This design was run with modified .lib files in place of the original ASAP7 PDK's. Gate delays, capacitances and power were changed (see the excerpt below), so these are not the results of the original ASAP7. The PDK's .lef, .gds and wire RC files are unchanged.

$ cat src/rtl/seg7_scan_driver.sv
// ---------------------------------------------------------------------------
// seg7_scan_driver
//   Time-multiplexed N-digit 7-segment driver for common-anode displays.
//   A load strobe captures a packed nibble vector into a shadow register; the
//   shadow is copied to the display register only at the frame boundary so a
//   frame never mixes old and new digits. Each digit slot lasts DIV cycles,
//   the first BLANK_CYC of which keep every anode off to stop ghosting.
//
// Ports
//   clk, rst      system clock, asynchronous active-high reset
//   load          one-cycle strobe capturing value/dp_in
//   value         packed nibbles, [3:0] = digit 0 (rightmost)
//   dp_in         decimal point request per digit (1 = lit)
//   lz_en         leading-zero suppression enable, sampled live
//   seg           {a,b,c,d,e,f,g}, active-low
//   dp_n          decimal point, active-low
//   an_n          digit enables, active-low, one-cold
//   frame_start   one-cycle pulse on the first cycle of digit 0's slot
// ---------------------------------------------------------------------------
module seg7_scan_driver #(
  parameter int DIGITS    = 4,
  parameter int DIV       = 1000,
  parameter int BLANK_CYC = 1,
  parameter int HEX_MODE  = 0
) (
  input  logic                  clk,
  input  logic                  rst,
  input  logic                  load,
  input  logic [4*DIGITS-1:0]   value,
  input  logic [DIGITS-1:0]     dp_in,
  input  logic                  lz_en,
  output logic [6:0]            seg,
  output logic                  dp_n,
  output logic [DIGITS-1:0]     an_n,
  output logic                  frame_start
);

  localparam int PW = (DIV > 1) ? $clog2(DIV) : 1;
  localparam int IW = (DIGITS > 1) ? $clog2(DIGITS) : 1;
  localparam logic [PW-1:0] PRESC_MAX = PW'(DIV - 1);
  localparam logic [IW-1:0] IDX_MAX   = IW'(DIGITS - 1);

  // Scan state
  logic [PW-1:0]         presc_q, presc_d;
  logic [IW-1:0]         idx_q, idx_d;
  // Load path: shadow holds the latest request, disp is what is on the glass
  logic [4*DIGITS-1:0]   shadow_val_q, shadow_val_d;
  logic [DIGITS-1:0]     shadow_dp_q, shadow_dp_d;
  logic                  pending_q, pending_d;
  logic [4*DIGITS-1:0]   disp_val_q, disp_val_d;
  logic [DIGITS-1:0]     disp_dp_q, disp_dp_d;
  // Registered outputs
  logic [6:0]            seg_q, seg_d;
  logic                  dp_n_q, dp_n_d;
  logic [DIGITS-1:0]     an_n_q, an_n_d;
  logic                  frame_start_q, frame_start_d;

  // Combinational helpers
  logic                  slot_end;
  logic                  frame_end;
  logic                  zero_run;
  logic [DIGITS-1:0]     lead_blank;
  logic [3:0]            cur_nib;
  logic                  cur_dp;
  logic                  cur_blank;

  function automatic logic [6:0] glyph(input logic [3:0] code);
    logic [6:0] g;
    g = 7'b1111111;
    case (code)
      4'h0: g = 7'b0000001;
      4'h1: g = 7'b1001111;
      4'h2: g = 7'b0010010;
      4'h3: g = 7'b0000110;
      4'h4: g = 7'b1001100;
      4'h5: g = 7'b0100100;
      4'h6: g = 7'b0100000;
      4'h7: g = 7'b0001111;
      4'h8: g = 7'b0000000;
      4'h9: g = 7'b0000100;
      default: begin
        if (HEX_MODE != 0) begin
          case (code)
            4'hA:    g = 7'b0001000;
            4'hB:    g = 7'b1100000;
            4'hC:    g = 7'b0110001;
            4'hD:    g = 7'b1000010;
            4'hE:    g = 7'b0110000;
            default: g = 7'b0111000;
          endcase
        end
      end
    endcase
    return g;
  endfunction

  always_comb begin
    // NOTE: every variable gets a default first so no path leaves it unassigned (no latches).
    slot_end     = (presc_q == PRESC_MAX);
    frame_end    = slot_end && (idx_q == IDX_MAX);
    presc_d      = slot_end ? '0 : presc_q + PW'(1);
    idx_d        = idx_q;
    shadow_val_d = shadow_val_q;
    shadow_dp_d  = shadow_dp_q;
    pending_d    = pending_q;
    disp_val_d   = disp_val_q;
    disp_dp_d    = disp_dp_q;

    if (slot_end) begin
      idx_d = (idx_q == IDX_MAX) ? '0 : idx_q + IW'(1);
    end

    if (load) begin
      shadow_val_d = value;
      shadow_dp_d  = dp_in;
      pending_d    = 1'b1;
    end

    // Display swaps only on the last cycle of a frame; a load on that very
    // edge bypasses the shadow so it is still seen in the next frame.
    if (frame_end) begin
      if (pending_q || load) begin
        disp_val_d = load ? value : shadow_val_q;
        disp_dp_d  = load ? dp_in : shadow_dp_q;
      end
      pending_d = 1'b0;
    end

    // Leading-zero run from the top digit; digit 0 always stays visible.
    zero_run   = 1'b1;
    lead_blank = '0;
    for (int i = DIGITS - 1; i >= 0; i--) begin
      zero_run      = zero_run && (disp_val_q[4*i +: 4] == 4'd0) && !disp_dp_q[i];
      lead_blank[i] = zero_run && (i != 0);
    end

    cur_nib   = '0;
    cur_dp    = 1'b0;
    cur_blank = 1'b0;
    for (int i = 0; i < DIGITS; i++) begin
      if (idx_q == IW'(i)) begin
        cur_nib   = disp_val_q[4*i +: 4];
        cur_dp    = disp_dp_q[i];
        cur_blank = lz_en && lead_blank[i];
      end
    end

    seg_d         = cur_blank ? 7'b1111111 : glyph(cur_nib);
    dp_n_d        = ~cur_dp;
    an_n_d        = (int'(presc_q) < BLANK_CYC) ? '1 : ~(DIGITS'(1) << idx_q);
    frame_start_d = (presc_q == '0) && (idx_q == '0);
  end

  // NOTE: the display and shadow registers are reset too, so a reset blanks the latched value.
  always_ff @(posedge clk or posedge rst) begin
    if (rst) begin
      presc_q       <= '0;
      idx_q         <= '0;
      shadow_val_q  <= '0;
      shadow_dp_q   <= '0;
      pending_q     <= 1'b0;
      disp_val_q    <= '0;
      disp_dp_q     <= '0;
      seg_q         <= 7'b1111111;
      dp_n_q        <= 1'b1;
      an_n_q        <= '1;
      frame_start_q <= 1'b0;
    end else begin
      // NOTE: non-blocking assignments so every flop samples pre-edge values.
      presc_q       <= presc_d;
      idx_q         <= idx_d;
      shadow_val_q  <= shadow_val_d;
      shadow_dp_q   <= shadow_dp_d;
      pending_q     <= pending_d;
      disp_val_q    <= disp_val_d;
      disp_dp_q     <= disp_dp_d;
      seg_q         <= seg_d;
      dp_n_q        <= dp_n_d;
      an_n_q        <= an_n_d;
      frame_start_q <= frame_start_d;
    end
  end

  assign seg         = seg_q;
  assign dp_n        = dp_n_q;
  assign an_n        = an_n_q;
  assign frame_start = frame_start_q;

endmodule

$ cat config.mk
export PLATFORM = asap7
export DESIGN_NAME = seg7_scan_driver
export DESIGN_NICKNAME = d
export VERILOG_FILES = /design/src/rtl/seg7_scan_driver.sv
export SDC_FILE = /design/constraint.sdc
export NUM_CORES = 1
export LEC_CHECK = 0
export BC_NLDM_LIB_FILES = /design/modified/asap7sc7p5t_AO_RVT_FF_nldm_211120.lib /design/modified/asap7sc7p5t_INVBUF_RVT_FF_nldm_220122.lib /design/modified/asap7sc7p5t_OA_RVT_FF_nldm_211120.lib /design/modified/asap7sc7p5t_SIMPLE_RVT_FF_nldm_211120.lib /design/modified/asap7sc7p5t_SEQ_RVT_FF_nldm_220123.lib
export BUFFER_PORTS_ARGS = -buffer_cell BUFx3_ASAP7_75t_R
export CAP_MARGIN = 20
export CELL_PAD_IN_SITES_DETAIL_PLACEMENT = 2
export CELL_PAD_IN_SITES_GLOBAL_PLACEMENT = 2
export CORE_ASPECT_RATIO = 0.75
export CORE_UTILIZATION = 37
export CORNER = BC
export CTS_CLUSTER_DIAMETER = 10
export DETAILED_ROUTE_END_ITERATION = 12
export GPL_TIMING_DRIVEN = 1
export PLACE_DENSITY = 0.79
export SLEW_MARGIN = 15
export SYNTH_ARGS = -nofsm -noshare
export SYNTH_HDL_FRONTEND = slang
export SYNTH_SLANG_ARGS = --single-unit
$ cat constraint.sdc
# times in ps, capacitances in fF
create_clock -name clk -period 180 [get_ports clk]
set_clock_uncertainty 20 [all_clocks]
set_input_delay 27 -clock clk [delete_from_list [all_inputs] [get_ports clk]]
set_output_delay 27 -clock clk [all_outputs]
set_load 2 [all_outputs]
$ cat asap7_excerpts/config.mk
# From asap7/config.mk (excerpt)
# The design's config.mk overrides what is set with ?=.
export DONT_USE_CELLS          = *x1p*_ASAP7* *xp*_ASAP7*
export DONT_USE_CELLS          += SDF* ICG*
export PLACE_DENSITY ?= 0.60
export MIN_ROUTING_LAYER       ?= M2
export MIN_CLK_ROUTING_LAYER   ?= M4
export MAX_ROUTING_LAYER       ?= M7
$ cat asap7_excerpts/tech.lef
# From asap7/lef/asap7_tech_1x_201209.lef (excerpt)
LAYER M1
  TYPE ROUTING ;
  DIRECTION VERTICAL ;
  PITCH 0.036 ;
  WIDTH 0.018 ;
END M1
LAYER M2
  TYPE ROUTING ;
  DIRECTION HORIZONTAL ;
  WIDTH 0.018 ;
  PITCH 0.045 0.036 ;
END M2
LAYER M3
  TYPE ROUTING ;
  DIRECTION VERTICAL ;
  PITCH 0.036 ;
  WIDTH 0.018 ;
END M3
LAYER M4
  TYPE ROUTING ;
  DIRECTION HORIZONTAL ;
  PITCH 0.048 ;
  WIDTH 0.024 ;
END M4
LAYER M5
  TYPE ROUTING ;
  DIRECTION VERTICAL ;
  PITCH 0.048 ;
  WIDTH 0.024 ;
END M5
LAYER M6
  TYPE ROUTING ;
  DIRECTION HORIZONTAL ;
  PITCH 0.064 ;
  WIDTH 0.032 ;
END M6
LAYER M7
  TYPE ROUTING ;
  DIRECTION VERTICAL ;
  PITCH 0.064 ;
  WIDTH 0.032 ;
  TYPE ROUTING ;
  DIRECTION VERTICAL ;
END M7
# From asap7/lef/asap7sc7p5t_28_R_1x_220121a.lef (excerpt)
SITE asap7sc7p5t
  CLASS CORE ;
  SIZE 0.054 BY 0.270 ;
END asap7sc7p5t
$ cat asap7_excerpts/setRC.tcl
# From asap7/setRC.tcl (excerpt)
# Resistance in kohm and capacitance in fF, per um of wire. Final timing uses extracted values instead.
set_layer_rc -layer M2 -resistance 4.62311E-02 -capacitance 1.84542E-01
set_layer_rc -layer M3 -resistance 3.63251E-02 -capacitance 1.53955E-01
set_layer_rc -layer M4 -resistance 2.03083E-02 -capacitance 1.89434E-01
set_layer_rc -layer M5 -resistance 1.93005E-02 -capacitance 1.71593E-01
set_layer_rc -layer M6 -resistance 1.18619E-02 -capacitance 1.76146E-01
set_layer_rc -layer M7 -resistance 1.25311E-02 -capacitance 1.47030E-01
set_wire_rc -signal -resistance 3.23151E-02 -capacitance 1.73323E-01
set_wire_rc -clock -resistance 5.13971E-02 -capacitance 1.44549E-01
$ cat asap7_excerpts/modified/cells.lib
/* modified .lib (not the original values) */
/* An excerpt, not the whole library; the values are the modified ones that the flow read. Cells:
   for some kinds of gate, the type with the most instances after synthesis of the first run. Some
   cells of the worst setup path after layout of the first run are included. Delay tables are given
   for some arcs of that path, cut to the rows and columns near its slews and loads. The other
   tables are samples, cut to their first index points. Units and nominal conditions, the same in
   each file, are given once. Everything else is left out. */
/* /design/modified/asap7sc7p5t_AO_RVT_FF_nldm_211120.lib (modified) */
library (asap7sc7p5t_AO_RVT_FF_nldm_211120) {
  delay_model : table_lookup;
  capacitive_load_unit (1,ff);
  leakage_power_unit : "1pW";
  time_unit : "1ps";
  voltage_unit : "1V";
  input_threshold_pct_fall : 50;
  input_threshold_pct_rise : 50;
  nom_voltage : 0.77;
  output_threshold_pct_fall : 50;
  output_threshold_pct_rise : 50;
  slew_lower_threshold_pct_fall : 10;
  slew_lower_threshold_pct_rise : 10;
  slew_upper_threshold_pct_fall : 90;
  slew_upper_threshold_pct_rise : 90;
  lu_table_template (delay_template_7x7_x1) {
    variable_1 : input_net_transition;
    variable_2 : total_output_net_capacitance;
  }
  cell (AO21x1_ASAP7_75t_R) {
    area : 0.08748;
    leakage_power () {
      value : 124.663;
    }
    pin (Y) {
      direction : output;
      function : "(A1 * A2) + (B)";
      max_capacitance : 46.08;
      timing () {
        related_pin : "A1";
        timing_sense : positive_unate;
        timing_type : combinational;
        cell_rise (delay_template_7x7_x1) {
          index_1 ("5, 10");
          index_2 ("0.72, 1.44, 2.88");
          values ( \
            "11.198, 13.2638, 16.9639", \
            "11.9953, 14.0645, 17.7597" \
          );
        }
      }
    }
    pin (A1) {
      direction : input;
      capacitance : 0.582808;
    }
    pin (A2) {
      direction : input;
      capacitance : 0.596123;
    }
    pin (B) {
      direction : input;
      capacitance : 0.596395;
    }
  }
}
/* /design/modified/asap7sc7p5t_INVBUF_RVT_FF_nldm_220122.lib (modified) */
library (asap7sc7p5t_INVBUF_RVT_FF_nldm_211120) {
  lu_table_template (delay_template_7x7_x1) {
    variable_1 : input_net_transition;
    variable_2 : total_output_net_capacitance;
  }
  cell (BUFx2_ASAP7_75t_R) {
    area : 0.0729;
    leakage_power () {
      value : 228.754;
    }
    pin (Y) {
      direction : output;
      function : "A";
      max_capacitance : 92.16;
    }
    pin (A) {
      direction : input;
      capacitance : 0.450093;
    }
  }
  cell (BUFx3_ASAP7_75t_R) {
    area : 0.08748;
    pin (Y) {
      direction : output;
      function : "A";
      max_capacitance : 92.16;
      timing () {
        related_pin : "A";
        timing_sense : positive_unate;
        timing_type : combinational;
        cell_fall (delay_template_7x7_x1) {
          index_1 ("10, 20, 40");
          index_2 ("1.44, 2.88");
          values ( \
            "14.3408, 16.0168", \
            "17.5484, 19.2206", \
            "22.3152, 24.1212" \
          );
        }
      }
    }
    pin (A) {
      direction : input;
      capacitance : 0.54094;
    }
  }
  cell (INVx1_ASAP7_75t_R) {
    area : 0.04374;
    leakage_power () {
      value : 79.5835;
    }
    pin (Y) {
      direction : output;
      function : "!A";
      max_capacitance : 46.08;
      timing () {
        related_pin : "A";
        timing_sense : negative_unate;
        timing_type : combinational;
        cell_rise (delay_template_7x7_x1) {
          index_1 ("5, 10, 20");
          index_2 ("0.72, 1.44");
          values ( \
            "4.06697, 5.61338", \
            "5.22433, 6.9302", \
            "6.86221, 9.12813" \
          );
        }
      }
    }
    pin (A) {
      direction : input;
      capacitance : 0.629019;
    }
  }
}
/* /design/modified/asap7sc7p5t_OA_RVT_FF_nldm_211120.lib (modified) */
library (asap7sc7p5t_OA_RVT_FF_nldm_211120) {
  lu_table_template (delay_template_7x7_x1) {
    variable_1 : input_net_transition;
    variable_2 : total_output_net_capacitance;
  }
  power_lut_template (power_template_7x7_x1) {
    variable_1 : input_transition_time;
    variable_2 : total_output_net_capacitance;
  }
  cell (OA21x2_ASAP7_75t_R) {
    area : 0.10206;
    leakage_power () {
      value : 177.589;
    }
    pin (Y) {
      direction : output;
      function : "(A1 * B) + (A2 * B)";
      max_capacitance : 92.16;
      timing () {
        related_pin : "A1";
        timing_sense : positive_unate;
        timing_type : combinational;
        cell_rise (delay_template_7x7_x1) {
          index_1 ("5, 10, 20");
          index_2 ("1.44, 2.88");
          values ( \
            "10.2571, 11.9166", \
            "11.2155, 12.8755", \
            "13.053, 14.6959" \
          );
        }
      }
      internal_power () {
        related_pin : "B";
        when : "(!A1 * A2)";
        rise_power (power_template_7x7_x1) {
          index_1 ("5, 10");
          index_2 ("1.44, 2.88, 5.76");
          values ( \
            "0.212256, 0.222079, 0.233025", \
            "0.206488, 0.215659, 0.227187" \
          );
        }
      }
    }
    pin (A1) {
      direction : input;
      capacitance : 0.494686;
    }
    pin (A2) {
      direction : input;
      capacitance : 0.518792;
    }
    pin (B) {
      direction : input;
      capacitance : 0.509057;
    }
  }
}
/* /design/modified/asap7sc7p5t_SIMPLE_RVT_FF_nldm_211120.lib (modified) */
library (asap7sc7p5t_SIMPLE_RVT_FF_nldm_250407) {
  lu_table_template (delay_template_7x7) {
    variable_1 : input_net_transition;
    variable_2 : total_output_net_capacitance;
  }
  power_lut_template (power_template_7x7) {
    variable_1 : input_transition_time;
    variable_2 : total_output_net_capacitance;
  }
  cell (AND2x2_ASAP7_75t_R) {
    area : 0.08748;
    cell_leakage_power : 224.818;
    leakage_power () {
      value : 224.818;
    }
    pin (Y) {
      direction : output;
      function : "(A * B)";
      max_capacitance : 92.16;
      timing () {
        related_pin : "B";
        timing_sense : positive_unate;
        timing_type : combinational;
        cell_rise (delay_template_7x7) {
          index_1 ("5, 10");
          index_2 ("1.44, 2.88");
          values ( \
            "12.5152, 14.675", \
            "13.7664, 15.9168" \
          );
        }
      }
    }
    pin (A) {
      direction : input;
      capacitance : 0.469387;
    }
    pin (B) {
      direction : input;
      capacitance : 0.478919;
    }
  }
  cell (NAND2x1_ASAP7_75t_R) {
    area : 0.08748;
    cell_leakage_power : 100.041;
    leakage_power () {
      value : 100.041;
    }
    pin (Y) {
      direction : output;
      function : "(!A) + (!B)";
      max_capacitance : 46.08;
      timing () {
        related_pin : "A";
        timing_sense : negative_unate;
        timing_type : combinational;
        cell_rise (delay_template_7x7) {
          index_1 ("5, 10");
          index_2 ("0.72, 1.44, 2.88");
          values ( \
            "7.057, 8.87905, 12.4209", \
            "8.54852, 10.3815, 13.9474" \
          );
        }
      }
      internal_power () {
        related_pin : "B";
        rise_power (power_template_7x7) {
          index_1 ("5, 10, 20");
          index_2 ("0.72, 1.44, 2.88");
          values ( \
            "0.274532, 0.300152, 0.323594", \
            "0.250389, 0.272617, 0.298472", \
            "0.241854, 0.255152, 0.272991" \
          );
        }
      }
    }
    pin (A) {
      direction : input;
      capacitance : 1.01424;
    }
    pin (B) {
      direction : input;
      capacitance : 1.01572;
    }
  }
  cell (NOR2x1_ASAP7_75t_R) {
    area : 0.08748;
    cell_leakage_power : 61.011;
    leakage_power () {
      value : 61.011;
    }
    pin (Y) {
      direction : output;
      function : "(!A * !B)";
      max_capacitance : 46.08;
      timing () {
        related_pin : "A";
        timing_sense : negative_unate;
        timing_type : combinational;
        cell_rise (delay_template_7x7) {
          index_1 ("5, 10, 20");
          index_2 ("0.72, 1.44");
          values ( \
            "4.8051, 6.14292", \
            "5.6682, 7.04872", \
            "6.78015, 8.42611" \
          );
        }
      }
    }
    pin (A) {
      direction : input;
      capacitance : 0.806186;
    }
    pin (B) {
      direction : input;
      capacitance : 0.817101;
    }
  }
  cell (OR3x1_ASAP7_75t_R) {
    area : 0.08748;
    cell_leakage_power : 130.324;
    leakage_power () {
      value : 130.324;
    }
    pin (Y) {
      direction : output;
      function : "(A) + (B) + (C)";
      max_capacitance : 46.08;
    }
    pin (A) {
      direction : input;
      capacitance : 0.503345;
    }
    pin (B) {
      direction : input;
      capacitance : 0.472154;
    }
    pin (C) {
      direction : input;
      capacitance : 0.497626;
    }
  }
  cell (OR4x1_ASAP7_75t_R) {
    area : 0.10206;
    pin (Y) {
      direction : output;
      function : "(A) + (B) + (C) + (D)";
      max_capacitance : 46.08;
      timing () {
        related_pin : "B";
        timing_sense : positive_unate;
        timing_type : combinational;
        cell_fall (delay_template_7x7) {
          index_1 ("10, 20");
          index_2 ("1.44, 2.88");
          values ( \
            "22.6003, 26.4551", \
            "24.3495, 28.2061" \
          );
        }
      }
      timing () {
        related_pin : "C";
        timing_sense : positive_unate;
        timing_type : combinational;
        cell_fall (delay_template_7x7) {
          index_1 ("5, 10, 20");
          index_2 ("1.44, 2.88");
          values ( \
            "22.8726, 26.7302", \
            "23.5943, 27.4562", \
            "25.0403, 28.9025" \
          );
        }
      }
    }
    pin (A) {
      direction : input;
      capacitance : 0.505836;
    }
    pin (B) {
      direction : input;
      capacitance : 0.472507;
    }
    pin (C) {
      direction : input;
      capacitance : 0.471497;
    }
    pin (D) {
      direction : input;
      capacitance : 0.485441;
    }
  }
  cell (TIEHIx1_ASAP7_75t_R) {
    area : 0.04374;
    cell_leakage_power : 1.49618;
    leakage_power () {
      value : 1.49618;
    }
    pin (H) {
      direction : output;
      function : "1";
    }
  }
  cell (XOR2x2_ASAP7_75t_R) {
    area : 0.16038;
    cell_leakage_power : 257.084;
    leakage_power () {
      value : 257.084;
    }
    pin (Y) {
      direction : output;
      function : "(A * !B) + (!A * B)";
      max_capacitance : 92.16;
      timing () {
        related_pin : "B";
        timing_sense : non_unate;
        timing_type : combinational;
        cell_rise (delay_template_7x7) {
          index_1 ("10, 20");
          index_2 ("1.44, 2.88");
          values ( \
            "26.9156, 29.6989", \
            "30.0534, 32.8342" \
          );
        }
      }
    }
    pin (A) {
      direction : input;
      capacitance : 0.716995;
    }
    pin (B) {
      direction : input;
      capacitance : 0.778853;
    }
  }
}
/* /design/modified/asap7sc7p5t_SEQ_RVT_FF_nldm_220123.lib (modified) */
library (asap7sc7p5t_SEQ_RVT_FF_nldm_220123) {
  lu_table_template (delay_template_7x7) {
    variable_1 : input_net_transition;
    variable_2 : total_output_net_capacitance;
  }
  power_lut_template (passive_power_template_7x1) {
    variable_1 : input_transition_time;
  }
  cell (DFFASRHQNx1_ASAP7_75t_R) {
    area : 0.37908;
    leakage_power () {
      value : 390.876;
    }
    pin (QN) {
      direction : output;
      function : "IQN";
      max_capacitance : 46.08;
      timing () {
        related_pin : "CLK";
        timing_sense : non_unate;
        timing_type : rising_edge;
        cell_fall (delay_template_7x7) {
          index_1 ("10, 20");
          index_2 ("1.44, 2.88, 5.76");
          values ( \
            "30.2241, 34.772, 41.7059", \
            "32.2372, 36.7914, 43.7256" \
          );
        }
      }
    }
    pin (CLK) {
      direction : input;
      capacitance : 0.493089;
      internal_power () {
        when : "(!D * !RESETN * !SETN * !QN)";
        rise_power (passive_power_template_7x1) {
          index_1 ("5, 10");
          values ( \
            "0.36126, 0.356033" \
          );
        }
      }
    }
    pin (D) {
      direction : input;
      capacitance : 0.61096;
    }
    pin (RESETN) {
      direction : input;
      capacitance : 0.786851;
    }
    pin (SETN) {
      direction : input;
      capacitance : 1.14117;
    }
    ff (IQN,IQNN) {
      clear : "!SETN";
      clocked_on : "CLK";
      next_state : "!D";
      preset : "!RESETN";
    }
  }
}
# results with the modified .lib
Use of the excerpt's cells after synthesis of the first run:

Instances and area
* DFFASRHQNx1: count 66, total area 25.019 um^2
* NAND2x1: count 31, total area 2.712 um^2
* AO21x1: count 28, total area 2.449 um^2
* OA21x2: count 27, total area 2.756 um^2
* INVx1: count 22, total area 0.962 um^2
* NOR2x1: count 21, total area 1.837 um^2
* BUFx2: count 16, total area 1.166 um^2
* AND2x2: count 12, total area 1.050 um^2
* OR3x1: count 10, total area 0.875 um^2
* OR4x1: count 8, total area 0.816 um^2
* XOR2x2: count 5, total area 0.802 um^2
* TIEHIx1: count 1, total area 0.044 um^2
* other types (16): count 47, total area 6.590 um^2
* all cells: count 294, total area 47.079 um^2

Cell delays on the worst setup path of the routed design of the first run:

Loads are pin plus wire capacitance. Wire resistance can move a delay away from a plain table lookup.

* kind: register -> register
* clock arrival at the launching flip-flop: 47.1 ps

Arc by arc
* DFFASRHQNx1: timing arc CLK to QN, edges rise to fall, input wire delay 0.0 ps, input slew 16.4 ps, load capacitance 1.53 fF, arc delay 31.7 ps
* BUFx3: timing arc A to Y, edges fall to fall, input wire delay 0.2 ps, input slew 14.2 ps, load capacitance 1.21 fF, arc delay 15.4 ps
* OR4x1: timing arc C to Y, edges fall to fall, input wire delay 0.1 ps, input slew 5.8 ps, load capacitance 1.63 fF, arc delay 23.4 ps
* OR4x1: timing arc B to Y, edges fall to fall, input wire delay 0.3 ps, input slew 12.3 ps, load capacitance 1.74 fF, arc delay 23.7 ps
* OR3x1: timing arc A to Y, edges fall to fall, input wire delay 0.3 ps, input slew 12.8 ps, load capacitance 1.55 fF, arc delay 18.7 ps
* XOR2x2: timing arc B to Y, edges fall to rise, input wire delay 0.2 ps, input slew 10.7 ps, load capacitance 0.62 fF, arc delay 25.5 ps
* AND2x2: timing arc B to Y, edges rise to rise, input wire delay 0.0 ps, input slew 6.9 ps, load capacitance 0.77 fF, arc delay 12.0 ps

* arrival: 198.7 ps
* required time: 198.0 ps
* setup slack: -0.7 ps

# results with the modified .lib
==> results_tabular.tex, run 1 <==
\begin{tabular}{lr}
\hline
Metric & Value \\
\hline
\multicolumn{2}{l}{\textbf{Synthesis}} \\
Post-synthesis instance total & between 200 and 300 \\
Adder-cell area share of the yosys netlist & 0\% \\
Synthesized-area fraction occupied by ao, oa, aoi and oai cells & 19.5\% \\
Main combinational cell family by area after synthesis & compound AO/OA/AOI/OAI gates \\
Area share of xor/xnor cells in the synthesized design & 2.38\% \\
Post-synth top flop & DFFASRHQNx1 \\
Synthesized area & around 47 um2 \\
Number of unique standard cell types used by synthesis & 28 \\
Post-synthesis share of cell area spent on and, or, nand and nor gates & about 19\% \\
Yosys warning count & 1 \\
Mean area per synthesized cell & $\sim$0.16 um2 \\
Total of flip-flops plus latches after synthesis & between 60 and 70 \\
Part of the Yosys area used for sequential elements & between 50 and 60\% \\
Share of synthesized registers carrying an async set or reset & 100\% \\
\multicolumn{2}{l}{\textbf{Timing}} \\
Crit share post-route & 100\% \\
Setup TNS & -0.779 ps \\
Worst slew pin tran & approximately 76 ps \\
Setup Viol. Count Final & 3 \\
Worst path setup slack after routing & -0.667 ps \\
Upper clock frequency limit & around 5500 MHz \\
Unrepaired setup endpoints after global routing & yes \\
Number of max-slew violations in the final report & 0 \\
Normalized max-slew margin & 76.2\% \\
Minimum clock period after layout & $\sim$180 ps \\
Final hold violation count & 0 \\
\multicolumn{2}{l}{\textbf{Placed design}} \\
Global placer's final weighted congestion & between 0.5 and 0.6 \\
Final HPWL from detailed placement & approximately 700 um \\
Number of port buffers & 36 \\
Post-place instance area & 56.2 um2 \\
\multicolumn{2}{l}{\textbf{Final layout}} \\
Share of layout cells above drive strength 1 & between 40\% and 50\% \\
Area growth, synth to finish & 35.9\% \\
Number of inserted diodes & 0 \\
Net total in the final layout & 513 \\
Most frequent cells in the layout & 67 x BUFx3, 66 x DFFASRHQNx1, 66 x TIEHIx1 \\
Most frequent standard cell in the layout excluding fill and tap cells & BUFx3 \\
Total of fill cells in the finished design & around 790 \\
Finished layout cell area & 64.0 um2 \\
Post-route core utilization & between 50\% and 60\% \\
\multicolumn{2}{l}{\textbf{Clock network}} \\
Clock tree from TritonCTS & done \\
Inserted Clock Buffers & 9 \\
Latest clock arrival within the worst-skew pair & about 48 ps \\
CTS Root Cell & BUFx4 \\
H-tree Lvls & 3 \\
Longest Clk Path Bufs & 2 \\
CTS sink count & between 60 and 70 \\
Clock slew at reported path FFs & roughly 18 ps \\
\multicolumn{2}{l}{\textbf{Pwr}} \\
Leakage power figure & 73.0 nW \\
Combinational fraction of design power & 16.6\% \\
Internal power summed over all cells & approximately 0.00079 W \\
Share of total power consumed by net switching & around 28\% \\
Clock network fraction of design power & between 30\% and 40\% \\
Peak supply drop & 4350 uV \\
Net Switching & between 0.0003 and 0.0004 W \\
Sequential share of power & between 40\% and 50\% \\
Cell Pwr Density & roughly 17000 nW/um2 \\
\multicolumn{2}{l}{\textbf{Routing}} \\
Remaining design rule violation count & 0 \\
Violation count after the first detailed-route iteration & between 80 and 90 \\
Aggregate routed wire length & around 1200 um \\
Length of routed M3 wiring & $\sim$620 um \\
DR vias & about 3500 \\
M4 layer wire length in the routed design & roughly 76 um \\
Wl on M2 & between 400 and 500 um \\
Via/cell ratio & approximately 6.2 \\
DRT Pass-1 Iters & 4 \\
Routed wirelength normalized by instance count & 2.06 um \\
Residual antenna-violating net count after detailed routing & 0 \\
\multicolumn{2}{l}{\textbf{Setup path}} \\
CP max stage delay & 32 ps \\
Arrival time of data at the critical path endpoint & between 150 and 200 ps \\
Worst Path Required & 198 ps \\
Cells along the critical path & BUFx3, OR4x1, OR4x1, OR3x1, XOR2x2, AND2x2 \\
Critical path launch point type & register \\
Family of cells with the greatest summed delay on the critical path & simple AND/OR/NAND/NOR gates \\
Total buffers and inverters traversed by the critical path & 1 \\
Cell repeated most along the worst path & OR4x1 \\
Critical path class & reg2reg \\
Critical path fanouts, max & 2 \\
Worst setup EP type & register \\
Library cell contributing the largest single delay on the critical path & DFFASRHQNx1 \\
\multicolumn{2}{l}{\textbf{Floorplanning}} \\
Chip width & 15.0 um \\
Die Height & roughly 12 um \\
Floorplan row count & 35 \\
Number of primary I/O pins & 37 \\
Core Region & about 120 um2 \\
Area of the die & 177 um2 \\
Initial Utilization & between 30\% and 40\% \\
\multicolumn{2}{l}{\textbf{Min path}} \\
Hold crit path type & in2async \\
\multicolumn{2}{l}{\textbf{Global route}} \\
GRT Total Usage & roughly 8.4\% \\
Wire length of the first global-routing pass & roughly 1900 um \\
Maximum number of pins on one net before global-route repair & 36 \\
Remaining Overflow, GRT & 0 \\
Number of global-route vias before repair & $\sim$3500 \\
\multicolumn{2}{l}{\textbf{Job}} \\
Max-cap violations & 0 \\
\multicolumn{2}{l}{\textbf{Run status}} \\
Failing checks & negative setup slack \\
Status & finished with violations \\
\hline
\end{tabular}
## synthesized netlist by cell type (5+ instances only)
library cell / number / area [um2]
DFFASRHQNx1: 66 / 25.0
NAND2x1: 31 / 2.71
AO21x1: 28 / 2.45
OA21x2: 27 / 2.76
INVx1: 22 / 0.962
NOR2x1: 21 / 1.84
BUFx2: 16 / 1.17
AND2x2: 12 / 1.05
OR3x1: 10 / 0.875
OR4x1: 8 / 0.816
AO211x2: 7 / 1.63
AND4x1: 6 / 0.612
OR2x2: 5 / 0.437
XOR2x2: 5 / 0.802
## registers in the layout (all words and copies together) (netlist names)
name and count:
presc_q 10, pending_q 1, disp_dp_q 4, an_n 4, seg 7, shadow_val_q 16
disp_val_q 16, frame_start 1, shadow_dp_q 4, dp_n 1, idx_q 2
## kinds of logic (layout without fill, tap and decap cells)
kind of cell | Yosys count | after routing
AND/OR/NAND/NOR | 100 | 100
AO/OA/AOI/OAI | 79 | 79
flip-flops | 66 | 66
buffers and inverters | 41 | 176
XOR/XNOR | 7 | 7
other | 1 | 66
## path summary, 6_finish.rpt
| path | startpoint | endpoint | slack [ps] | cells past startpoint |
|---|---|---|---|---|
| max in group asynchronous | rst | dp_n | 84 | 5 |
| min in group clk | load | disp_val_q[14] | 4 | 5 |
| min | rst | disp_val_q[6] | 0.8 | 4 |
| max reg2reg | presc_q[2] | presc_q[9] | -0.7 | 6 |
| max | presc_q[2] | presc_q[9] | -0.7 | 6 |
| min reg2reg | disp_dp_q[1] | disp_dp_q[1] | 15 | 2 |
## power groups by stage
stage / combinational, W / clock (W) / sequential, W
2_1_floorplan: 0.000104 / 0 / 0.000530
5_1_grt: 0.000193 / 0.000412 / 0.000521
4_1_cts: 0.000176 / 0.000396 / 0.000519
3_5_place_dp: 0.000145 / 0 / 0.000532
6_report: 0.000183 / 0.000395 / 0.000520
3_3_place_gp: 0.000143 / 0 / 0.000531
## timing repair
item                                    CTS  global route
endpoints found under the hold margin    64             0
hold buffers                             63             0
pin swaps                                 4            12
setup buffers                             6             4
endpoints found under the setup margin   18            19
gates resized for setup                   5             4
cloned                                    2             0
## tightest hold or removal path, cell delays in order
cell	delay, ps
BUFx2	11
BUFx3	11
BUFx2	13
INVx2	21
## metal layers
layer | vias up | part of all wire [%] | global-route usage (%)
M4 | 28 | 6.5 | 2.80
M2 | 2012 | 38 | 17.8
M3 | 155 | 53 | 18.4
M7 | - | 0 | 0
M1 | 1319 | - | -
M6 | 0 | 0 | 0
M5 | 0 | 1.9 | 2.04
## through the flow
step                      hold slack (ps)  std cells  setup WS [ps]  power (W)
after floorplan                      6.29        359          -22.6   0.000635
after global placement               10.4        473          -2.53   0.000674
after detailed placement             11.0        473          -6.28   0.000677
after CTS                            1.52        560         -0.393    0.00109
after global routing                0.219        564          -3.02    0.00113
final                               0.832        564         -0.667    0.00110
## final cells by class
class | count | area (um2) | share of cell area [%]
flip-flops and latches | 66 | 25.0 | 39.1
multi-input cells | 186 | 19.6 | 30.6
repair buffers | 138 | 11.6 | 18.2
tie cells | 66 | 2.89 | 4.51
well taps | 70 | 2.04 | 3.19
clock buffers | 13 | 1.63 | 2.55
inverters | 22 | 0.991 | 1.55
clock inverters | 3 | 0.233 | 0.365
No activity file was read; power rests on OpenSTA's default activity.
==> inputs of run 2 (changes only) <==
Settings changed: CORE_UTILIZATION 37 to 41, PLACE_DENSITY 0.79 to 0.83.
Clock period 180 ps to 195 ps, I/O delays scaled along.
# results with the modified .lib
==> run 2 against run 1 <==
Compared with the run above: the flow now finishes without violations; utilization increased by 1.4 points; combinational power fell by 15%; via count down 4.0%; largest power group unchanged; clock power fell by 13%; routed wire length is 2.1% lower; first-iteration DRC count decreased by 16%; cell count is 5.9% lower; register-to-register slack better by 4 ps; global-route usage rose by 0.45 points; non-clock buffer count down 31; sequential power shrank 7.3%; power decreased by 11%.
==> results_tabular.tex, run 2 (synthesized netlist as in run 1, its figures left out) <==
\begin{tabular}{lr}
\hline
Metric & Value \\
\hline
\multicolumn{2}{l}{\textbf{Timing}} \\
Hold\_ws & 1.50 ps (was 0.832 ps) \\
Normalized max-slew margin & 78.2\% (was 76.2\%) \\
Minimum clock period after layout & 191 ps (was 181 ps) \\
Setup TNS & 0 ps (was -0.779 ps) \\
Worst slew pin tran & 69.7 ps (was 76.3 ps) \\
Final hold violation count & 0 (unchanged) \\
Setup Viol. Count Final & 0 (was 3) \\
Number of max-slew violations in the final report & 0 (unchanged) \\
Crit share post-route & 98.1\% (was 100\%) \\
Upper clock frequency limit & 5230 MHz (was 5540 MHz) \\
\multicolumn{2}{l}{\textbf{Routing}} \\
M4 layer wire length in the routed design & 75 um (was 76 um) \\
DRT Pass-1 Iters & 3 (was 4) \\
Via/cell ratio & 6.35 (was 6.23) \\
Length of routed M3 wiring & 606 um (was 621 um) \\
Remaining design rule violation count & 0 (unchanged) \\
Wl on M2 & 433 um (was 440 um) \\
DR vias & 3374 (was 3514) \\
Violation count after the first detailed-route iteration & 70 (was 83) \\
Max layer used & M5 (unchanged) \\
Routed wirelength normalized by instance count & 2.14 um (was 2.06 um) \\
Aggregate routed wire length & 1140 um (was 1160 um) \\
Residual antenna-violating net count after detailed routing & 0 (unchanged) \\
\multicolumn{2}{l}{\textbf{Setup path}} \\
Depth of the most critical reg-to-reg path & 6 (unchanged) \\
Worst setup EP type & register (unchanged) \\
Arrival time of data at the critical path endpoint & 208 ps (was 199 ps) \\
CP max stage delay & 37 ps (was 32 ps) \\
Worst Path Required & 212 ps (was 198 ps) \\
Cells along the critical path & OR3x1, OR5x1, OR4x1, BUFx6f, NAND2x1, OA21x2 (was BUFx3, OR4x1, OR4x1, OR3x1, XOR2x2, AND2x2) \\
Critical path fanouts, max & 17 (was 2) \\
Critical path launch point type & register (unchanged) \\
Worst setup slack for register-to-register paths & 4 ps (was -0.7 ps) \\
Origin of the critical flop-to-flop path & presc\_q[0] (was presc\_q[2]) \\
Critical path class & reg2reg (unchanged) \\
Worst reg2reg endpoint & disp\_val\_q[7] (was presc\_q[9]) \\
Library cell contributing the largest single delay on the critical path & DFFASRHQNx1 (unchanged) \\
\multicolumn{2}{l}{\textbf{Final layout}} \\
Finished layout cell area & 60.7 um2 (was 64.0 um2) \\
Number of inserted diodes & 0 (unchanged) \\
Area growth, synth to finish & 28.9\% (was 35.9\%) \\
Top Registers & disp\_val\_q (16), shadow\_val\_q (16), presc\_q (10) (unchanged) \\
Net total in the final layout & 482 (was 513) \\
Count of placed standard cells in the final layout, fillers left out & 531 (was 564) \\
Post-route core utilization & 53.7\% (was 52.3\%) \\
Share of layout cells above drive strength 1 & 40.4\% (was 45.1\%) \\
Most frequent cells in the layout & 66 x DFFASRHQNx1, 66 x TIEHIx1, 55 x BUFx2 (was 67 x BUFx3, 66 x DFFASRHQNx1, 66 x TIEHIx1) \\
Total of fill cells in the finished design & 755 (was 792) \\
\multicolumn{2}{l}{\textbf{Min path}} \\
Hold crit path type & in2reg (was in2async) \\
Hold path startpoint & value[7] \\
Hold-critical path depth & 4 \\
Worst Hold Path EP & shadow\_val\_q[7] \\
\multicolumn{2}{l}{\textbf{Floorplanning}} \\
Core Region & 113 um2 (was 122 um2) \\
Die Height & 11.3 um (was 11.8 um) \\
Floorplan row count & 34 (was 35) \\
Initial Utilization & 41.7\% (was 38.4\%) \\
Number of primary I/O pins & 37 (unchanged) \\
Chip width & 14.4 um (was 15.0 um) \\
Area of the die & 162 um2 (was 177 um2) \\
\multicolumn{2}{l}{\textbf{Clock network}} \\
CTS sink count & 66 (unchanged) \\
Clock tree from TritonCTS & done (unchanged) \\
H-tree Lvls & 3 (unchanged) \\
CTS Root Cell & BUFx4 (unchanged) \\
Longest Clk Path Bufs & 2 (unchanged) \\
Clock slew at reported path FFs & 17 ps (was 18 ps) \\
Latest clock arrival within the worst-skew pair & 48 ps (about the same) \\
Inserted Clock Buffers & 9 (unchanged) \\
\multicolumn{2}{l}{\textbf{Global route}} \\
Maximum number of pins on one net before global-route repair & 36 (unchanged) \\
Number of global-route vias before repair & 3447 (was 3541) \\
Wire length of the first global-routing pass & 1810 um (was 1870 um) \\
Remaining Overflow, GRT & 0 (unchanged) \\
GRT Total Usage & 8.89\% (was 8.44\%) \\
\multicolumn{2}{l}{\textbf{Run status}} \\
Status & finished clean (was finished with violations) \\
\multicolumn{2}{l}{\textbf{Pwr}} \\
Leakage power figure & 62.4 nW (was 73.0 nW) \\
Cell Pwr Density & 16200 nW/um2 (was 17100 nW/um2) \\
Peak supply drop & 4940 uV (was 4350 uV) \\
\multicolumn{2}{l}{\textbf{Placed design}} \\
Placed Instances & 457 (was 473) \\
Post-place instance area & 54.6 um2 (was 56.2 um2) \\
Number of port buffers & 36 (unchanged) \\
Global placer's final weighted congestion & 0.526 (was 0.525) \\
Final HPWL from detailed placement & 705 um (was 703 um) \\
\multicolumn{2}{l}{\textbf{Job}} \\
Max-cap violations & 0 (unchanged) \\
\hline
\end{tabular}
run 2: per-stage QoR:
| stage | setup slack (ps) | power (W) |
|---|---|---|
| 2_1_floorplan | -7.82 | 0.000588 |
| 3_3_place_gp | 9.78 | 0.000617 |
| 3_5_place_dp | 3.20 | 0.000620 |
| 4_1_cts | 0.303 | 0.000977 |
| 5_1_grt | -0.809 | 0.00101 |
| 6_report | 3.71 | 0.000980 |
run 2: repair_timing:
| item | in CTS | in global routing |
|---|---|---|
| hold buffers | 55 | 0 |
| endpoints found under the hold margin | 56 | 0 |
| setup buffers | 0 | 3 |
| gates resized for setup | 0 | 1 |
| endpoints found under the setup margin | 0 | 22 |
run 2: metal layers:
metal	track usage, %	up-vias
M5	2.09	0
M6	0	0
M2	19.0	1939
M4	2.57	22
M1	-	1257
M7	0	-
M3	19.5	156
run 2: how the worst max path moves through the flow:
stage                          start             end  depth (start not counted)
final                     presc_q[0]   disp_val_q[7]                          6
after global routing      presc_q[0]    disp_dp_q[2]                          6
after CTS                   idx_q[0]          seg[3]                          5
after detailed placement    idx_q[0]          seg[3]                          5
after global placement    presc_q[0]   disp_val_q[8]                          6
after floorplan           presc_q[0]  disp_val_q[15]                          8
run 2: critical path, delay by kind of cell, from the launching register on:
| family | cells | cell delay [ps] |
|---|---|---|
| simple gates | 4 | 87 |
| flops | 1 | 37 |
| buf+inv | 1 | 19 |
| compound gates | 1 | 11 |
run 2: layout make-up:
class	instances	area, um2	area share [%]
Clock inverter	4	0.292	0.481
Inverter	22	0.977	1.61
Tap cell	68	1.98	3.27
Clock buffer	12	1.44	2.38
Sequential cell	66	25.0	41.2
Timing Repair Buffer	107	8.73	14.4
Multi-Input combinational cell	186	19.3	31.9
Tie cell	66	2.89	4.76
run 2: power by group:
part,internal [W],leakage [nW],switching (W)
clock,0.000162,3.54,0.000181
sequential,0.000463,16.0,0.0000186
combinational,0.0000770,42.8,0.0000777
==> inputs of run 3 (changes only) <==
Settings changed: SETUP_SLACK_MARGIN from default to 15.0.
# results with the modified .lib
==> run 3 against run 2 <==
Compared with the run above: critical endpoint is now disp_val_q[5]; highest routed layer unchanged; cell count increased by 3.8%; sequential cell count unchanged; die area unchanged; combinational power increased by 6%; routed wire length increased by 22%; critical path depth unchanged; setup slack improved by 0.37 ps.
==> results_tabular.tex, run 3 (synthesized netlist as in run 1, its figures left out) <==
\begin{tabular}{lr}
\hline
Metric & Value \\
\hline
\multicolumn{2}{l}{\textbf{Run status}} \\
Status & finished clean (unchanged) \\
\multicolumn{2}{l}{\textbf{Global route}} \\
Number of global-route vias before repair & 3508 (was 3447) \\
GRT Total Usage & 9.58\% (was 8.89\%) \\
Remaining Overflow, GRT & 0 (unchanged) \\
Maximum number of pins on one net before global-route repair & 36 (unchanged) \\
Wire length of the first global-routing pass & 1930 um (was 1810 um) \\
\multicolumn{2}{l}{\textbf{Floorplanning}} \\
Floorplan row count & 34 (unchanged) \\
Number of primary I/O pins & 37 (unchanged) \\
Area of the die & 162 um2 (unchanged) \\
Initial Utilization & 41.7\% (unchanged) \\
Chip width & 14.4 um (unchanged) \\
Core Region & 113 um2 (unchanged) \\
Die Height & 11.3 um (unchanged) \\
\multicolumn{2}{l}{\textbf{Final layout}} \\
Share of layout cells above drive strength 1 & 44.3\% (was 40.4\%) \\
Total of fill cells in the finished design & 760 (was 755) \\
Top Registers & disp\_val\_q (16), shadow\_val\_q (16), presc\_q (10) (unchanged) \\
Number of inserted diodes & 0 (unchanged) \\
FF+latch area & 25.0 um2 (unchanged) \\
Finished layout cell area & 63.3 um2 (was 60.7 um2) \\
Post-route core utilization & 56.0\% (was 53.7\%) \\
Combined area of the multi-input logic cells & 19.6 um2 (was 19.3 um2) \\
Count of placed standard cells in the final layout, fillers left out & 551 (was 531) \\
Area growth, synth to finish & 34.4\% (was 28.9\%) \\
Net total in the final layout & 502 (was 482) \\
Most frequent cells in the layout & 66 x DFFASRHQNx1, 66 x TIEHIx1, 61 x BUFx2 (was 66 x DFFASRHQNx1, 66 x TIEHIx1, 55 x BUFx2) \\
\multicolumn{2}{l}{\textbf{Timing}} \\
Upper clock frequency limit & 5240 MHz (was 5230 MHz) \\
Hold\_ws & 1.25 ps (was 1.50 ps) \\
Setup TNS & 0 ps (unchanged) \\
Final hold violation count & 0 (unchanged) \\
Unrepaired setup endpoints after global routing & yes \\
Crit share post-route & 97.9\% (was 98.1\%) \\
Number of max-slew violations in the final report & 0 (unchanged) \\
Worst slew pin tran & 81.9 ps (was 69.7 ps) \\
Setup Viol. Count Final & 0 (unchanged) \\
Normalized max-slew margin & 74.4\% (was 78.2\%) \\
Minimum clock period after layout & 191 ps (about the same) \\
\multicolumn{2}{l}{\textbf{Routing}} \\
Remaining design rule violation count & 0 (unchanged) \\
Residual antenna-violating net count after detailed routing & 0 (unchanged) \\
M4 layer wire length in the routed design & 106 um (was 75 um) \\
Length of routed M3 wiring & 748 um (was 606 um) \\
Violation count after the first detailed-route iteration & 80 (was 70) \\
Wl on M2 & 505 um (was 433 um) \\
Max layer used & M5 (unchanged) \\
Aggregate routed wire length & 1390 um (was 1140 um) \\
Routed wirelength normalized by instance count & 2.52 um (was 2.14 um) \\
Via/cell ratio & 6.69 (was 6.35) \\
DR vias & 3687 (was 3374) \\
DRT Pass-1 Iters & 3 (unchanged) \\
\multicolumn{2}{l}{\textbf{Setup path}} \\
Critical path class & reg2reg (unchanged) \\
Critical path launch point type & register (unchanged) \\
CP max stage delay & 34 ps (was 37 ps) \\
Worst Path Required & 213 ps (was 212 ps) \\
Critical path fanouts, max & 8 (was 17) \\
Arrival time of data at the critical path endpoint & 209 ps (was 208 ps) \\
Depth of the most critical reg-to-reg path & 6 (unchanged) \\
Library cell contributing the largest single delay on the critical path & DFFASRHQNx1 (unchanged) \\
Worst setup EP type & register (unchanged) \\
Worst setup slack for register-to-register paths & 4 ps (about the same) \\
Cells along the critical path & OR3x1, OR5x1, OR4x1, BUFx6f, NAND2x1, OA21x2 (unchanged) \\
\multicolumn{2}{l}{\textbf{Clock network}} \\
Inserted Clock Buffers & 9 (unchanged) \\
H-tree Lvls & 3 (unchanged) \\
CTS sink count & 66 (unchanged) \\
Clock slew at reported path FFs & 18 ps (was 17 ps) \\
Longest Clk Path Bufs & 2 (unchanged) \\
Latest clock arrival within the worst-skew pair & 49 ps (was 48 ps) \\
Clock tree from TritonCTS & done (unchanged) \\
CTS Root Cell & BUFx4 (unchanged) \\
\multicolumn{2}{l}{\textbf{Placed design}} \\
Placed Instances & 460 (was 457) \\
Global placer's final weighted congestion & 0.557 (was 0.526) \\
Post-place instance area & 55.0 um2 (was 54.6 um2) \\
Final HPWL from detailed placement & 680 um (was 705 um) \\
Number of port buffers & 36 (unchanged) \\
\multicolumn{2}{l}{\textbf{Min path}} \\
Hold crit path type & in2reg (unchanged) \\
Hold-critical path depth & 4 (unchanged) \\
\multicolumn{2}{l}{\textbf{Job}} \\
Max-cap violations & 0 (unchanged) \\
\multicolumn{2}{l}{\textbf{Pwr}} \\
Leakage power figure & 71.8 nW (was 62.4 nW) \\
Peak supply drop & 3690 uV (was 4940 uV) \\
Share of total power consumed by net switching & 28.2\% (was 28.3\%) \\
Cell Pwr Density & 16700 nW/um2 (was 16200 nW/um2) \\
Clock network fraction of design power & 38.8\% (was 35.0\%) \\
Internal power summed over all cells & 0.000759 W (was 0.000702 W) \\
Sequential share of power & 45.8\% (was 49.2\%) \\
Combinational fraction of design power & 15.5\% (was 15.8\%) \\
Net Switching & 0.000298 W (was 0.000277 W) \\
\hline
\end{tabular}
==> run 3: cell count changes in the layout (fill, tap and decap cells not counted), moves of 2 or more <==
| cell | change |
|---|---|
| NAND2x1 | -5 |
| INVx4 | -2 |
| BUFx2 | +6 |
| NAND2x2 | +5 |
| BUFx6f | +6 |
| BUFx3 | +10 |
==> run 3: worst paths after layout <==
path	from	endpoint
max	presc_q[0]	disp_val_q[5]
min	value[5]	shadow_val_q[5]
max reg2reg	presc_q[0]	disp_val_q[5]
min reg2reg	disp_val_q[3]	disp_val_q[3]
max in group asynchronous	rst	presc_q[2]
min in group asynchronous	rst	pending_q
==> run 3: power by group through the flow <==
stage / combinational [W] / sequential (W) / clock (W)
after floorplan: 0.0000965 / 0.000490 / 0
after global placement: 0.000124 / 0.000492 / 0
after detailed placement: 0.000126 / 0.000492 / 0
after CTS: 0.000151 / 0.000482 / 0.000402
after global routing: 0.000172 / 0.000485 / 0.000428
final: 0.000164 / 0.000484 / 0.000410
==> run 3: final cells by class <==
cell class	instances	share of cell area, %
clock buffers	14	3.09
clock inverters	2	0.254
inverters	22	1.57
multi-input cells	186	31.0
flip-flops and latches	66	39.5
well taps	68	3.13
tie cells	66	4.56
repair buffers	127	16.8
==> run 3: metrics by stage <==
stage	setup WS [ps]	total power [W]
after floorplan	-7.64	0.000586
after global placement	13.2	0.000616
after detailed placement	9.73	0.000619
after CTS	12.2	0.00104
after global routing	0.942	0.00108
final	4.09	0.00106
==> run 3: layer usage <==
layer	vias to the layer above	GRT usage, %
M7	-	0
M6	0	0
M5	0	2.43
M4	31	2.81
M3	223	20.5
M2	2136	20.9
M1	1297	-
==> run 3: worst max-delay path, delay by kind of cell, from the launching register on <==
kind | cells | cell delay, ps
AO/OA/AOI/OAI | 1 | 11
buffers and inverters | 1 | 22
flip-flops | 1 | 34
AND/OR/NAND/NOR | 4 | 91
==> run 3: what timing repair did <==
item | 4_1_cts | 5_1_grt
endpoints found under the setup margin | 22 | 25
resized for setup | 7 | 8
hold buffers | 56 | 5
pin swaps | 12 | 10
hold endpoints to repair | 66 | 5
setup buffers | 6 | 5
gates cloned | 2 | 1
